===== config.mk =====
export PLATFORM = ihp-sg13g2
export DESIGN_NAME = instr_encoder
export DESIGN_NICKNAME = d
export VERILOG_FILES = /design/src/rtl/rv_encode_pkg.sv /design/src/rtl/imm_range_check.sv /design/src/rtl/instr_encoder.sv
export SDC_FILE = /design/constraint.sdc
export NUM_CORES = 1
export LEC_CHECK = 0
export BUFFER_PORTS_ARGS = -buffer_cell sg13g2_buf_2
export CAP_MARGIN = 0
export CORE_MARGIN = 20
export CORE_UTILIZATION = 40
export DETAILED_ROUTE_END_ITERATION = 10
export GPL_TIMING_DRIVEN = 0
export HOLD_SLACK_MARGIN = 0.03
export PLACE_DENSITY = 0.63
export SLEW_MARGIN = 15
export SYNTH_ARGS = -nofsm -noshare
export SYNTH_HDL_FRONTEND = slang
export SYNTH_HIERARCHICAL = 1
export SYNTH_SLANG_ARGS = --single-unit

===== constraint.sdc =====
create_clock -name clk -period 1.4 [get_ports clk]
set_input_delay 0.21 -clock clk [delete_from_list [all_inputs] [get_ports clk]]
set_output_delay 0.21 -clock clk [all_outputs]
set_load 0.02 [all_outputs]

===== src/rtl/rv_encode_pkg.sv =====
// rv_encode_pkg: format codes, RV32I opcodes, NOP word and immediate range limits for the instruction encoder
package rv_encode_pkg;
   typedef enum logic [2:0] {
      FMT_I_ALU  = 3'd0,
      FMT_LOAD   = 3'd1,
      FMT_STORE  = 3'd2,
      FMT_BRANCH = 3'd3,
      FMT_JAL    = 3'd4
   } fmt_e;
   localparam logic [6:0]  OPC_I_ALU  = 7'b0010011;
   localparam logic [6:0]  OPC_LOAD   = 7'b0000011;
   localparam logic [6:0]  OPC_STORE  = 7'b0100011;
   localparam logic [6:0]  OPC_BRANCH = 7'b1100011;
   localparam logic [6:0]  OPC_JAL    = 7'b1101111;
   localparam logic [31:0] NOP_INSTR  = 32'h0000_0013;
   localparam int IMM12_MIN = -2048;
   localparam int IMM12_MAX = 2047;
   localparam int IMM13_MIN = -4096;
   localparam int IMM13_MAX = 4094;
   localparam int IMM21_MIN = -1048576;
   localparam int IMM21_MAX = 1048574;
   function automatic logic [6:0] fmt_opcode(input logic [2:0] f);
      return (f == FMT_LOAD)   ? OPC_LOAD   :
             (f == FMT_STORE)  ? OPC_STORE  :
             (f == FMT_BRANCH) ? OPC_BRANCH :
             (f == FMT_JAL)    ? OPC_JAL    : OPC_I_ALU;
   endfunction
endpackage


===== src/rtl/imm_range_check.sv =====
// imm_range_check: decides whether an immediate is encodable in the given instruction format
module imm_range_check
   import rv_encode_pkg::*;
(
   input  logic [2:0]  i_fmt,
   input  logic [31:0] i_imm,
   output logic        o_ok
);
   logic signed [31:0] w_simm;
   logic               w_in12;
   logic               w_in13;
   logic               w_in21;
   assign w_simm = i_imm;
   assign w_in12 = (w_simm >= IMM12_MIN) && (w_simm <= IMM12_MAX);
   assign w_in13 = (w_simm >= IMM13_MIN) && (w_simm <= IMM13_MAX) && !i_imm[0];
   assign w_in21 = (w_simm >= IMM21_MIN) && (w_simm <= IMM21_MAX) && !i_imm[0];
   assign o_ok = (i_fmt == FMT_I_ALU || i_fmt == FMT_LOAD || i_fmt == FMT_STORE) ? w_in12 :
                 (i_fmt == FMT_BRANCH) ? w_in13 :
                 (i_fmt == FMT_JAL)    ? w_in21 : 1'b0;
endmodule


===== src/rtl/instr_encoder.sv =====
// instr_encoder: packs requests into RV32I words and emits (address, word) IMEM write beats through a 2-stage pipeline
module instr_encoder
   import rv_encode_pkg::*;
#(
   parameter int ADDR_W    = 8,
   parameter int BASE_ADDR = 0
) (
   input  logic              clk,
   input  logic              rst,
   input  logic              i_restart,
   input  logic              i_in_valid,
   output logic              o_in_ready,
   input  logic [2:0]        i_in_fmt,
   input  logic [4:0]        i_in_rd,
   input  logic [4:0]        i_in_rs1,
   input  logic [4:0]        i_in_rs2,
   input  logic [2:0]        i_in_funct3,
   input  logic [31:0]       i_in_imm,
   output logic              o_out_valid,
   input  logic              i_out_ready,
   output logic [31:0]       o_out_instr,
   output logic [ADDR_W-1:0] o_out_addr,
   output logic              o_out_err,
   output logic [7:0]        o_err_count
);
   logic              r_s1_valid;
   logic              r_s1_ok;
   logic [2:0]        r_s1_fmt;
   logic [2:0]        r_s1_f3;
   logic [4:0]        r_s1_rd;
   logic [4:0]        r_s1_rs1;
   logic [4:0]        r_s1_rs2;
   logic [20:0]       r_s1_imm;
   logic              r_s2_valid;
   logic              r_s2_err;
   logic [31:0]       r_s2_instr;
   logic [ADDR_W-1:0] r_count;
   logic [7:0]        r_err_cnt;
   logic              w_s2_adv;
   logic              w_s1_adv;
   logic              w_accept;
   logic              w_fire;
   logic              w_ok;
   logic [6:0]        w_opc;
   logic [31:0]       w_i;
   logic [31:0]       w_s;
   logic [31:0]       w_b;
   logic [31:0]       w_j;
   logic [31:0]       w_instr;
   imm_range_check u_chk (
      .i_fmt (i_in_fmt),
      .i_imm (i_in_imm),
      .o_ok  (w_ok)
   );
   assign w_s2_adv    = !r_s2_valid || i_out_ready;
   assign w_s1_adv    = !r_s1_valid || w_s2_adv;
   assign w_accept    = i_in_valid && w_s1_adv;
   assign w_fire      = r_s2_valid && i_out_ready;
   assign o_in_ready  = w_s1_adv;
   assign o_out_valid = r_s2_valid;
   assign o_out_instr = r_s2_instr;
   assign o_out_err   = r_s2_err;
   assign o_err_count = r_err_cnt;
   assign o_out_addr  = ADDR_W'(BASE_ADDR) + r_count;
   // field packing for every format; a rejected request becomes a NOP
   always_comb begin
      w_opc   = fmt_opcode(r_s1_fmt);
      w_i     = {r_s1_imm[11:0], r_s1_rs1, r_s1_f3, r_s1_rd, w_opc};
      w_s     = {r_s1_imm[11:5], r_s1_rs2, r_s1_rs1, r_s1_f3, r_s1_imm[4:0], w_opc};
      w_b     = {r_s1_imm[12], r_s1_imm[10:5], r_s1_rs2, r_s1_rs1, r_s1_f3, r_s1_imm[4:1], r_s1_imm[11], w_opc};
      w_j     = {r_s1_imm[20], r_s1_imm[10:1], r_s1_imm[11], r_s1_imm[19:12], r_s1_rd, w_opc};
      w_instr = !r_s1_ok                  ? NOP_INSTR :
                (r_s1_fmt == FMT_STORE)  ? w_s :
                (r_s1_fmt == FMT_BRANCH) ? w_b :
                (r_s1_fmt == FMT_JAL)    ? w_j : w_i;
   end
   // pipeline valid bits and the output stage; reset drops any in-flight beats
   always_ff @(posedge clk) begin
      if (rst) begin
         r_s1_valid <= 1'b0;
         r_s2_valid <= 1'b0;
         r_s2_instr <= '0;
         r_s2_err   <= 1'b0;
      end else begin
         if (w_s1_adv) r_s1_valid <= i_in_valid;
         if (w_s2_adv) r_s2_valid <= r_s1_valid;
         if (w_s2_adv && r_s1_valid) begin
            r_s2_instr <= w_instr;
            r_s2_err   <= !r_s1_ok;
         end
      end
   end
   // stage 1 payload capture; qualified by r_s1_valid so it needs no reset
   always_ff @(posedge clk) begin
      if (w_accept) begin
         r_s1_fmt <= i_in_fmt;
         r_s1_f3  <= i_in_funct3;
         r_s1_rd  <= i_in_rd;
         r_s1_rs1 <= i_in_rs1;
         r_s1_rs2 <= i_in_rs2;
         r_s1_imm <= i_in_imm[20:0];
         r_s1_ok  <= w_ok;
      end
   end
   // address counter (restart beats a simultaneous handshake) and saturating error counter
   always_ff @(posedge clk) begin
      if (rst) begin
         r_count   <= '0;
         r_err_cnt <= '0;
      end else begin
         if (i_restart) r_count <= '0;
         else if (w_fire) r_count <= r_count + 1'b1;
         if (w_accept && !w_ok && r_err_cnt != 8'hFF) r_err_cnt <= r_err_cnt + 8'd1;
      end
   end
endmodule


Word level (Yosys, flattened, before mapping). Cells that the tools add are included.

Input bits: 58. Register bits: 94. Output and inout port bits: 51. Logic and storage cells: 62.

Reductions and logical operators: 21. Add/subtract/negate cells: 2. Muxes and demuxes: 11. Magnitude comparators: 6. Equality and inequality tests: 9.

Operators by type and width (number): $mux 32 (4); $ge 32x12->1 const B (1); $ge 32x13->1 const B (1); $ge 32x21->1 const B (1); $le 32x12->1 const B (1); $le 32x13->1 const B (1); $le 32x21->1 const B (1); $mux 7 (4); $add 8x1->8 const B (2); $eq 3x2->1 const B (4); $logic_and 1x1->1 (10); $ne 8x8->1 const B (1); $eq 3x1->1 const B (2); $eq 3x3->1 const B (2); $logic_not 1->1 (5); $logic_or 1x1->1 (4); $logic_not 3->1 (1); $mux 1 (3); $reduce_or 2->1 (1).

Longest topological paths before layout. Gate-level depths: netlist of the first run.

Depth in word-level cells: 9. Depth in mapped cells: 9. Gate-level depth less buffers: 9.

By module. Netlist of the first run, hierarchy kept.

Modules (own cells, without submodules): instr_encoder (cells each 340, sequential area each 4507.0 µm², area an instance 7516.7 µm², instances 1); imm_range_check (cells each 25, sequential area each 0.0 µm², area an instance 283.0 µm², instances 1).

Least setup slack after synthesis of the first run. No wires, ideal clock.

Path kind: input to register. Start: input i_in_fmt[0]. End: register r_err_cnt[4], in the netlist o_err_count[4]. Cell stages on the path: 9. Arrival time: 1.197 ns. Buffers on the path: 0. Path slack: 0.081 ns. Library setup time: 0.122 ns. Data required time: 1.278 ns. Cell sequence: nand2_2 mux2_1 o21ai_1 or4_1 nand3_1 nor2b_2 and3_2 nor2b_2 mux2_1.

Word-level cells in the longest chain between the ends: 7. Elaborated cells on any way between the ends: 13. Classes of those cells: eq/ne (4); mux (3); reduce/logical (6).

RTL lines: start, declared (line instr_encoder.sv:13) `input logic [2:0] i_in_fmt,`; $eq 3x3->1, or another cell as far along (line imm_range_check.sv:19) `(i_fmt == FMT_JAL) ? w_in21 : 1'b0;`; $mux 1 or $logic_or 1x1->1 (tied branches) (line imm_range_check.sv:19, imm_range_check.sv:17); $mux 1 or $logic_or 1x1->1 (tied branches) (line imm_range_check.sv:18, imm_range_check.sv:17); $mux 1 * (line imm_range_check.sv:17) `assign o_ok = (i_fmt == FMT_I_ALU || i_fmt == FMT_LOAD || i_fmt == FMT_STORE) ? w_in12 :`; via w_ok (line instr_encoder.sv:43) `logic w_ok;`; $logic_not 1->1 * (line instr_encoder.sv:113) `if (w_accept && !w_ok && r_err_cnt != 8'hFF) r_err_cnt <= r_err_cnt + 8'd1;`; $logic_and 1x1->1 * (2 in a row) (line instr_encoder.sv:113); end signal, assigned (line instr_encoder.sv:113); end, declared (line instr_encoder.sv:38) `logic [7:0] r_err_cnt;`.

Mark *: on every way through the listed nets, which the timed path passes. The rest lies on a longest branch. A chain may end at the register's enable or synchronous reset.

Worst setup path in the final report of the first run.
Start: register r_s1_valid. End: register r_s1_rd[2].

Word-level cells in the longest chain between the ends: 3.

RTL lines: start, declared (line instr_encoder.sv:26) `logic r_s1_valid;`; start signal, assigned (line instr_encoder.sv:85) `if (w_s1_adv) r_s1_valid <= i_in_valid;`; $logic_not 1->1 (line instr_encoder.sv:56) `assign w_s1_adv = !r_s1_valid || w_s2_adv;`; $logic_or 1x1->1 (line instr_encoder.sv:56); $logic_and 1x1->1 (line instr_encoder.sv:57) `assign w_accept = i_in_valid && w_s1_adv;`; end signal, assigned (line instr_encoder.sv:98) `r_s1_rd <= i_in_rd;`; end, declared (line instr_encoder.sv:30) `logic [4:0] r_s1_rd;`.

No other way between the ends.

==> results of run 1 <==
## registers in the layout, summed over array words and instances, names as in the netlist, 3 cells and up
signal,cells
r_s1_rs2,5
r_s1_rs1,5
o_err_count,8
r_s1_rd,5
r_s1_fmt,3
r_count,8
r_s1_f3,3
o_out_instr,30
r_s1_imm,21
## worst max-delay path, stage by stage, from the launching register on
cell,delay [ns]
dfrbpq_1,0.25
nand3b_1,0.11
buf_4,0.11
nand2_2,0.04
buf_8,0.09
buf_8,0.08
buf_1,0.25
mux2_1,0.23
## kinds of logic after synthesis
| kind of cell | share of synthesized area (%) |
|---|---|
| xor gates and xnor gates | 1.86 |
| DFF | 57.8 |
| and+or+nand+nor | 14.6 |
| other | 0.0930 |
| AOI/OAI and AO/OA | 6.67 |
| muxes | 14.9 |
| buffers and inverters | 4.09 |
## routing by layer
metal   global-route usage (%)  part of all wire [%]
Metal5                       0                     0
Metal4                  0.0425                   1.8
Metal3                    11.4                    45
Metal2                    17.0                    53
## cells in the mapped netlist, types with 2 or more instances
cell,instances
a21o_1,10
a21oi_1,22
a22oi_1,9
and2_1,12
and3_1,2
and4_1,4
buf_1,6
buf_2,6
buf_4,2
buf_8,6
dfrbpq_1,92
inv_1,6
mux2_1,64
nand2_1,17
nand2_2,4
nand2b_1,4
nand3_1,14
nand3b_1,2
nand4_1,8
nor2_1,20
nor2_2,2
nor2b_1,7
nor2b_2,2
nor3_1,8
nor4_1,5
nor4_2,2
o21ai_1,9
or2_1,2
xnor2_1,3
xor2_1,7
## timing repair
item	in CTS	in global routing
hold buffers	0	0
endpoints found under the setup margin	0	7
resized for setup	0	2
setup buffers	0	1
hold endpoints to repair	0	0
## per-stage QoR
stage	setup TNS (ns)	hold slack [ns]	std cells
floorplan	0	0.287	456
global placement	-0.777	0.273	564
detailed placement	-1.17	0.276	581
CTS	0	0.0885	602
global route	0	0.0723	603
finish	0	0.102	603
## power by group
group          internal, µW  switching (µW)
sequential             3690            57.9
clock                  1720             789
combinational           243             206
## worst max-delay path by stage
stage	start	to	slack (ns)	cells after the start
floorplan	i_in_fmt[0]	o_err_count[4]$_SDFFE_PP0P_	0.08	9
global placement	i_in_fmt[0]	o_err_count[4]$_SDFFE_PP0P_	-0.20	10
detailed placement	i_in_fmt[0]	o_err_count[4]$_SDFFE_PP0P_	-0.25	10
CTS	i_in_fmt[0]	o_err_count[4]$_SDFFE_PP0P_	0.07	10
global route	o_out_valid$_SDFFE_PP0P_	r_s1_imm[14]$_DFFE_PP_	0.01	7
finish	r_s1_valid$_SDFFE_PP0P_	r_s1_rd[2]$_DFFE_PP_	0.12	7
## layout make-up
type	instances	area (µm²)	share of cell area (%)
flip-flops and latches	92	4510	43.5
repair buffers	126	1120	10.8
plain buffers	20	269	2.59
multi-input cells	244	2970	28.7
tie cells	92	668	6.45
clock buffers	17	749	7.24
inverters	8	50.8	0.491
clock inverters	4	21.8	0.210
==> run_results.csv, run 1 <==
group,metric,value,unit
outcome,outcome,"finished, violations left",
outcome,violations,"max-fanout violations",
power,p_leak,0.599,µW
die,io_pins,109,
routing,antenna_left,0,
yosys,ys_seq_elements,92,
timing,report.final.slew_viol_count,0,
die,die_x,180,µm
routing,wl_metal2,8490,µm
hold_path,hp-class,"input port to flop",
routing,firstDrtPassIters,4,
final_layout,antenna_cells,0,
power,finalPower,6710,µW
die,start_util,41.2,%
die,num_rows,36,
worst_setup_path,start_kind,"flop",
worst_setup_path,worst_r2r_path_depth,7,
global_route,grt_pass1_wl,24200,µm
hold_path,holdPathEnd,"r_s1_imm[5]$_DFFE_PP_",
routing,finalWirelength,16100,µm
final_layout,layout_common_cells,"116 x buf_2, 92 x dfrbpq_1, 92 x tiehi, 64 x mux2_1, 22 x a21oi_1",
yosys,netlist_area,0.00780,mm²
routing,viasPerCell,5.35,
routing,metal4_length,283,µm
yosys,synth_area_per_cell,21.4,µm²
timing,period_share,91.8,%
power,pwr_density_cell,648,mW/mm²
routing,wl_metal3,7300,µm
die,n_tap_cell,0,
timing,max-slew-margin-rel,88.2,%
clocking,cts_made_buffers,17,
yosys,syn_inst,365,
die,die_area,0.0323,mm²
clocking,cts.sinks,92,
yosys,synth_top_cell_by_area,"dfrbpq_1",
timing,rsz0062_at_grt,"no",
worst_setup_path,cp.arrival,1.47,ns
final_layout,nFillCells,1052,
placement,place_ws,-0.253,ns
global_route,grt_max_degree,17,
final_layout,final_common_cell,"buf_2",
flow_run,max_cap_viol_count,0,
final_layout,layout.nets,659,
final_layout,drive_above_1_share,26.0,%
worst_setup_path,path_class,"flop to flop",
worst_setup_path,crit_required,1.58,ns
clocking,clk_latency,0.30,ns
yosys,ys_seq_area_share,57.8,%
worst_setup_path,reg2reg_from,"r_s1_valid$_SDFFE_PP0P_",
die,die_h,180,µm
placement,dpl-instance-area,0.00956,mm²
global_route,antenna_found_initial,0,
final_layout,post-route-util,54.7,%
placement,hpwl,13000,µm
routing,post_drt_wl_per_cell,26.6,µm
die,coreArea,0.0189,mm²
clocking,path_clk_slew,0.03,ns
timing,drv_fanout,1,
worst_setup_path,rr_endpoint,"r_s1_rd[2]$_DFFE_PP_",
yosys,synth-main-ff-cell,"dfrbpq_1",
routing,routed-via-count,3229,
routing,drc,0,
global_route,grt.total_usage,6.94,%
yosys,ys_warn_count,4,
placement,gp_congestion,0.564,
power,ir_drop,18.3,mV
hold_path,min-delay-start,"i_in_imm[5]",
final_layout,area_growth,32.7,%
placement,io_buffers,108,
final_layout,fin_area,0.0104,mm²
worst_setup_path,rrSetupSlack,0.12,ns
clocking,cts_max_level,4,
yosys,ys_top_cells_by_area,"dfrbpq_1 58%, mux2_1 15%, a21oi_1 2.6%, nor2_1 1.9%, buf_8 1.8%",
routing,drt_iter0_drc,141,
global_route,grt_overflow,0,
hold_path,min_path_cells,2,
worst_setup_path,cp-end-kind,"flop",
worst_setup_path,path_max_fanout,8,
timing,max_freq,778,MHz
timing,final-setup-viol-count,0,
clocking,root_buffer,"buf_8",
clocking,cts_tree,"done",
yosys,yosys.area.top_type_share,57.8,%
timing,finalClockSkew,0.00989,ns
timing,hold_viol_final,0,
timing,worstMarginPinSlew,0.296,ns
clocking,cts_buffer_depth,2,
timing,fin_crit,1.28,ns
global_route,grt_pass1_vias,3491,
yosys,ys_types,38,
timing,fin_ws,0.115,ns
(Power assumes the default switching activity.)
==> run 2: changes to the inputs <==
--- a/config.mk
+++ b/config.mk
@@ -13,6 +13,7 @@
 export GPL_TIMING_DRIVEN = 0
 export HOLD_SLACK_MARGIN = 0.03
 export PLACE_DENSITY = 0.63
+export REMOVE_ABC_BUFFERS = 1
 export SLEW_MARGIN = 15
 export SYNTH_ARGS = -nofsm -noshare
 export SYNTH_HDL_FRONTEND = slang
==> run_results.csv, run 2 (same netlist as run 1, synthesis figures left out) <==
group,metric,value,unit
outcome,outcome,"finished, violations left",
outcome,violations,"max-fanout violations",
die,die_x,180,µm
clocking,cts.sinks,92,
clocking,root_buffer,"buf_8",
placement,dpl-instance-area,0.00935,mm²
timing,final-setup-viol-count,0,
timing,fin_crit,1.29,ns
final_layout,instances_no_fill,593,
worst_setup_path,cp-end-kind,"flop",
final_layout,largest_reg_flops,30,
clocking,path_clk_slew,0.03,ns
final_layout,area_growth,30.3,%
timing,worstMarginPinSlew,0.317,ns
placement,gp_congestion,0.573,
die,coreArea,0.0189,mm²
power,p_leak,0.613,µW
clocking,cts_buffer_depth,2,
timing,drv_fanout,1,
routing,finalWirelength,15400,µm
clocking,clk_latency,0.29,ns
worst_setup_path,path_class,"flop to flop",
worst_setup_path,cp.arrival,1.46,ns
timing,hold_viol_final,0,
final_layout,final_common_cell,"buf_2",
routing,antenna_left,0,
routing,post_drt_wl_per_cell,26.0,µm
routing,drt_iter0_drc,107,
global_route,grt.total_usage,6.64,%
final_layout,nFillCells,1042,
final_layout,layout.nets,649,
clocking,cts_max_level,4,
power,ir_drop,9.85,mV
global_route,grt_max_degree,17,
die,num_rows,36,
die,io_pins,109,
clocking,cts_tree,"done",
placement,place_ws,-0.262,ns
routing,firstDrtPassIters,4,
worst_setup_path,path_max_fanout,8,
final_layout,fin_area,0.0102,mm²
final_layout,post-route-util,53.7,%
worst_setup_path,crit_required,1.57,ns
die,start_util,41.2,%
worst_setup_path,start_kind,"flop",
timing,period_share,92.1,%
global_route,grt_overflow,0,
timing,max_freq,776,MHz
routing,routed-via-count,3135,
clocking,cts_made_buffers,17,
worst_setup_path,rrSetupSlack,0.11,ns
clocking,holdBufCountCts,0,
global_route,grt_pass1_vias,3437,
final_layout,layout_common_cells,"112 x buf_2, 92 x dfrbpq_1, 92 x tiehi, 64 x mux2_1, 23 x buf_1",
routing,drc,0,
timing,finalClockSkew,0.00422,ns
placement,io_buffers,108,
global_route,antenna_found_initial,0,
die,die_h,180,µm
timing,fin_ws,0.111,ns
die,n_tap_cell,0,
die,die_area,0.0323,mm²
power,pwr_density_cell,657,mW/mm²
final_layout,drive_above_1_share,24.6,%
flow_run,max_cap_viol_count,0,
timing,report.final.slew_viol_count,0,
final_layout,antenna_cells,0,
placement,hpwl,12200,µm
timing,hold_ws,0.107,ns
routing,viasPerCell,5.29,
timing,max-slew-margin-rel,87.4,%
global_route,grt_pass1_wl,23500,µm
timing,rsz0062_at_grt,"no",
hold_path,hp-class,"input port to flop",
placement,dp.cells,569,
## run 2: cell types whose count changed in the layout (fill, tap and decap cells not counted)
cell	before	now
nand2b_2	0	1
buf_8	7	1
buf_2	116	112
nand2b_1	4	3
buf_1	21	23
buf_4	3	1
## run 2: what timing repair did
action	CTS	global route
pin swaps	1	0
setup buffers	1	2
gates resized for setup	3	2
endpoints found under the setup margin	35	13
## run 2: cell type report
type | count | area, µm² | area share (%)
clock buffers | 17 | 749 | 7.37
repair buffers | 136 | 1200 | 11.8
flip-flops and latches | 92 | 4510 | 44.3
inverters | 8 | 50.8 | 0.500
multi-input cells | 244 | 2970 | 29.2
tie cells | 92 | 668 | 6.57
clock inverters | 4 | 21.8 | 0.214
## run 2: report_power, final
group,internal [µW],switching (µW)
Combinational,224,196
Clock,1720,791
Sequential,3690,57.2
## run 2: per-stage QoR
stage | TNS, ns | total power [µW]
finish | 0 | 6680
global route | 0 | 6870
CTS | 0 | 6730
detailed placement | -4.90 | 4200
global placement | -11.24 | 4170
floorplan | -1.92 | 4030
## run 2: worst paths after layout
kind / startpoint / to / depth (start not counted)
max reg2reg: r_s1_fmt[2]$_DFFE_PP_ / o_out_instr[24]$_SDFFE_PP0P_ / 7
min: i_in_imm[9] / r_s1_imm[9]$_DFFE_PP_ / 2
min reg2reg: o_out_instr[7]$_SDFFE_PP0P_ / o_out_instr[7]$_SDFFE_PP0P_ / 2
max: r_s1_fmt[2]$_DFFE_PP_ / o_out_instr[24]$_SDFFE_PP0P_ / 7
## run 2: critical path, cell delays in order, from the launching register on
cell      delay [ns]
dfrbpq_1        0.17
buf_1           0.13
buf_1           0.19
nand2b_2        0.17
buf_2           0.17
mux2_1          0.19
a22oi_1         0.10
nor2_1          0.05
## run 2: routing by layer
layer | vias to the layer above | wire length (µm) | global-route usage (%)
Metal5 | - | 0 | 0
Metal4 | 0 | 112 | 0
Metal3 | 33 | 6820 | 10.5
Metal2 | 1369 | 8500 | 16.8
Metal1 | 1733 | - | -
==> run 3: changes to the inputs <==
--- a/config.mk
+++ b/config.mk
@@ -5,14 +5,15 @@
 export SDC_FILE = /design/constraint.sdc
 export NUM_CORES = 1
 export LEC_CHECK = 0
-export BUFFER_PORTS_ARGS = -buffer_cell sg13g2_buf_2
 export CAP_MARGIN = 0
 export CORE_MARGIN = 20
 export CORE_UTILIZATION = 40
 export DETAILED_ROUTE_END_ITERATION = 10
+export DONT_BUFFER_PORTS = 1
+export GPL_ROUTABILITY_DRIVEN = 0
 export GPL_TIMING_DRIVEN = 0
 export HOLD_SLACK_MARGIN = 0.03
-export PLACE_DENSITY = 0.63
+export PLACE_DENSITY_LB_ADDON = 0.1
 export REMOVE_ABC_BUFFERS = 1
 export SLEW_MARGIN = 15
 export SYNTH_ARGS = -nofsm -noshare
==> run_results.csv, run 3 (same netlist as run 1, synthesis figures left out) <==
group,metric,value,unit
worst_setup_path,cp.arrival,1.51,ns
worst_setup_path,max_stage_delay,0.39,ns
global_route,grt_pass1_wl,22100,µm
die,n_tap_cell,0,
die,die_h,180,µm
clocking,cts.sinks,92,
global_route,grt_max_degree,27,
timing,worstMarginPinSlew,0.428,ns
timing,hold_viol_final,0,
routing,drt_iter0_drc,102,
die,io_pins,109,
final_layout,layout_common_cells,"92 x tiehi, 90 x dfrbpq_1, 64 x mux2_1, 39 x dlygate4sd3_1, 22 x a21oi_1",
placement,io_buffers,0,
placement,hpwl,11400,µm
worst_setup_path,path_max_fanout,7,
clocking,cts_made_buffers,17,
die,start_util,41.2,%
clocking,path_clk_slew,0.03,ns
timing,period_share,95.1,%
timing,finalClockSkew,0.00344,ns
global_route,grt_pass1_vias,3022,
power,ir_drop,7.16,mV
clocking,cts_buffer_depth,2,
routing,antenna_left,0,
global_route,grt.total_usage,6.40,%
routing,wl_metal3,7070,µm
clocking,cts_max_level,4,
routing,metal4_length,52,µm
timing,rsz0062_at_grt,"yes",
final_layout,post-route-util,52.9,%
worst_setup_path,start_kind,"flop",
timing,report.final.slew_viol_count,0,
power,p_leak,0.629,µW
power,pwr_density_cell,669,mW/mm²
final_layout,antenna_cells,0,
routing,routed-via-count,2880,
timing,max_freq,751,MHz
clocking,cts_tree,"done",
routing,viasPerCell,5.50,
outcome,outcome,"finished, violations left",
routing,post_drt_wl_per_cell,29.2,µm
worst_setup_path,path_delay_family,"simple AND/OR/NAND/NOR gates",
worst_setup_path,cp_cell_sequence,"nand3b_1 -> nand2_2 -> buf_2 -> buf_8 -> buf_1 -> mux2_1",
timing,final-setup-viol-count,0,
global_route,antenna_found_initial,0,
timing,max-slew-margin-rel,82.9,%
clocking,clk_latency,0.29,ns
flow_run,max_cap_viol_count,0,
final_layout,final_common_cell,"tiehi",
worst_setup_path,path_class,"flop to flop",
die,num_rows,36,
worst_setup_path,crit_required,1.58,ns
final_layout,multi_input_area,0.00297,mm²
outcome,violations,"max-fanout violations",
final_layout,regArea,0.00451,mm²
final_layout,nFillCells,1016,
final_layout,largest_reg_flops,30,
timing,fin_crit,1.33,ns
worst_setup_path,cp_num_buf_inv,3,
die,die_x,180,µm
routing,drc,0,
final_layout,area_growth,28.4,%
final_layout,instances_no_fill,524,
placement,dp.cells,455,
final_layout,fin_area,0.0100,mm²
timing,drv_fanout,1,
routing,routed.top_layer,"Metal4",
routing,finalWirelength,15300,µm
routing,wl_metal2,8180,µm
final_layout,layout.nets,580,
worst_setup_path,cp-end-kind,"flop",
clocking,root_buffer,"buf_8",
global_route,grt_overflow,0,
die,coreArea,0.0189,mm²
placement,dpl-instance-area,0.00833,mm²
final_layout,drive_above_1_share,8.40,%
die,die_area,0.0323,mm²
hold_path,hp-class,"input port to flop",
worst_setup_path,cp_slowest_cell,"nand3b_1",
routing,firstDrtPassIters,4,
run 3: changes by cell type in the layout (fill, tap and decap cells not counted), moves of 2 or more:
cell	before	now
dfrbpq_1	92	90
buf_2	112	2
dfrbpq_2	0	2
buf_16	16	20
dlygate4sd3_1	0	39
buf_1	23	18
buf_8	1	4
run 3: path summary, 6_finish.rpt:
check	startpoint	to	slack, ns	cells after the start
worst max-delay path	o_out_valid$_SDFFE_PP0P_	r_s1_imm[6]$_DFFE_PP_	0.07	6
worst min-delay path	i_in_rs2[1]	r_s1_rs2[1]$_DFFE_PP_	0.05	1
worst max register to register	o_out_valid$_SDFFE_PP0P_	r_s1_imm[6]$_DFFE_PP_	0.07	6
worst min register to register	r_s1_imm[6]$_DFFE_PP_	o_out_instr[26]$_SDFFE_PP0P_	0.31	2
run 3: metrics by stage:
| stage | hold slack (ns) | setup TNS (ns) | setup WS (ns) | power (µW) |
|---|---|---|---|---|
| 2_1_floorplan | 0.263 | -1.92 | -0.0448 | 4030 |
| 3_3_place_gp | 0.286 | -21.15 | -0.474 | 4100 |
| 3_5_place_dp | 0.288 | -12.40 | -0.567 | 4110 |
| 4_1_cts | 0.0300 | 0 | 0.0114 | 6690 |
| 5_1_grt | 0.0310 | -0.652 | -0.0417 | 6900 |
| 6_report | 0.0505 | 0 | 0.0685 | 6700 |
run 3: per-layer routing:
layer | GRT usage [%] | vias up
Metal5 | 0 | -
Metal3 | 10.7 | 11
Metal1 | - | 1594
Metal4 | 0 | 0
Metal2 | 15.4 | 1275
run 3: repair_timing:
item | in CTS | in global routing
hold buffers | 17 | 22
endpoints found under the setup margin | 43 | 34
pin swaps | 2 | 2
resized for setup | 22 | 9
setup buffers | 1 | 4
hold endpoints to repair | 41 | 22
run 3: area by class of cell:
class / count / share of cell area [%]
sequential: 92 / 45.0
multi-input combinational: 244 / 29.6
timing repair buffer: 67 / 10.5
clock buffer: 17 / 7.48
tie: 92 / 6.66
inverter: 8 / 0.507
clock inverter: 4 / 0.217
run 3: power by group:
group / internal, µW / switching, µW
clock: 1720 / 787
sequential: 3690 / 71.7
combinational: 265 / 167
total: 5680 / 1030
run 3: worst register-to-register path: cells and delay by family (launching register included):
family,cells,stage delay [ns]
flip-flops,1,0.24
buffers and inverters,3,0.28
AND/OR/NAND/NOR,2,0.53
multiplexers,1,0.16
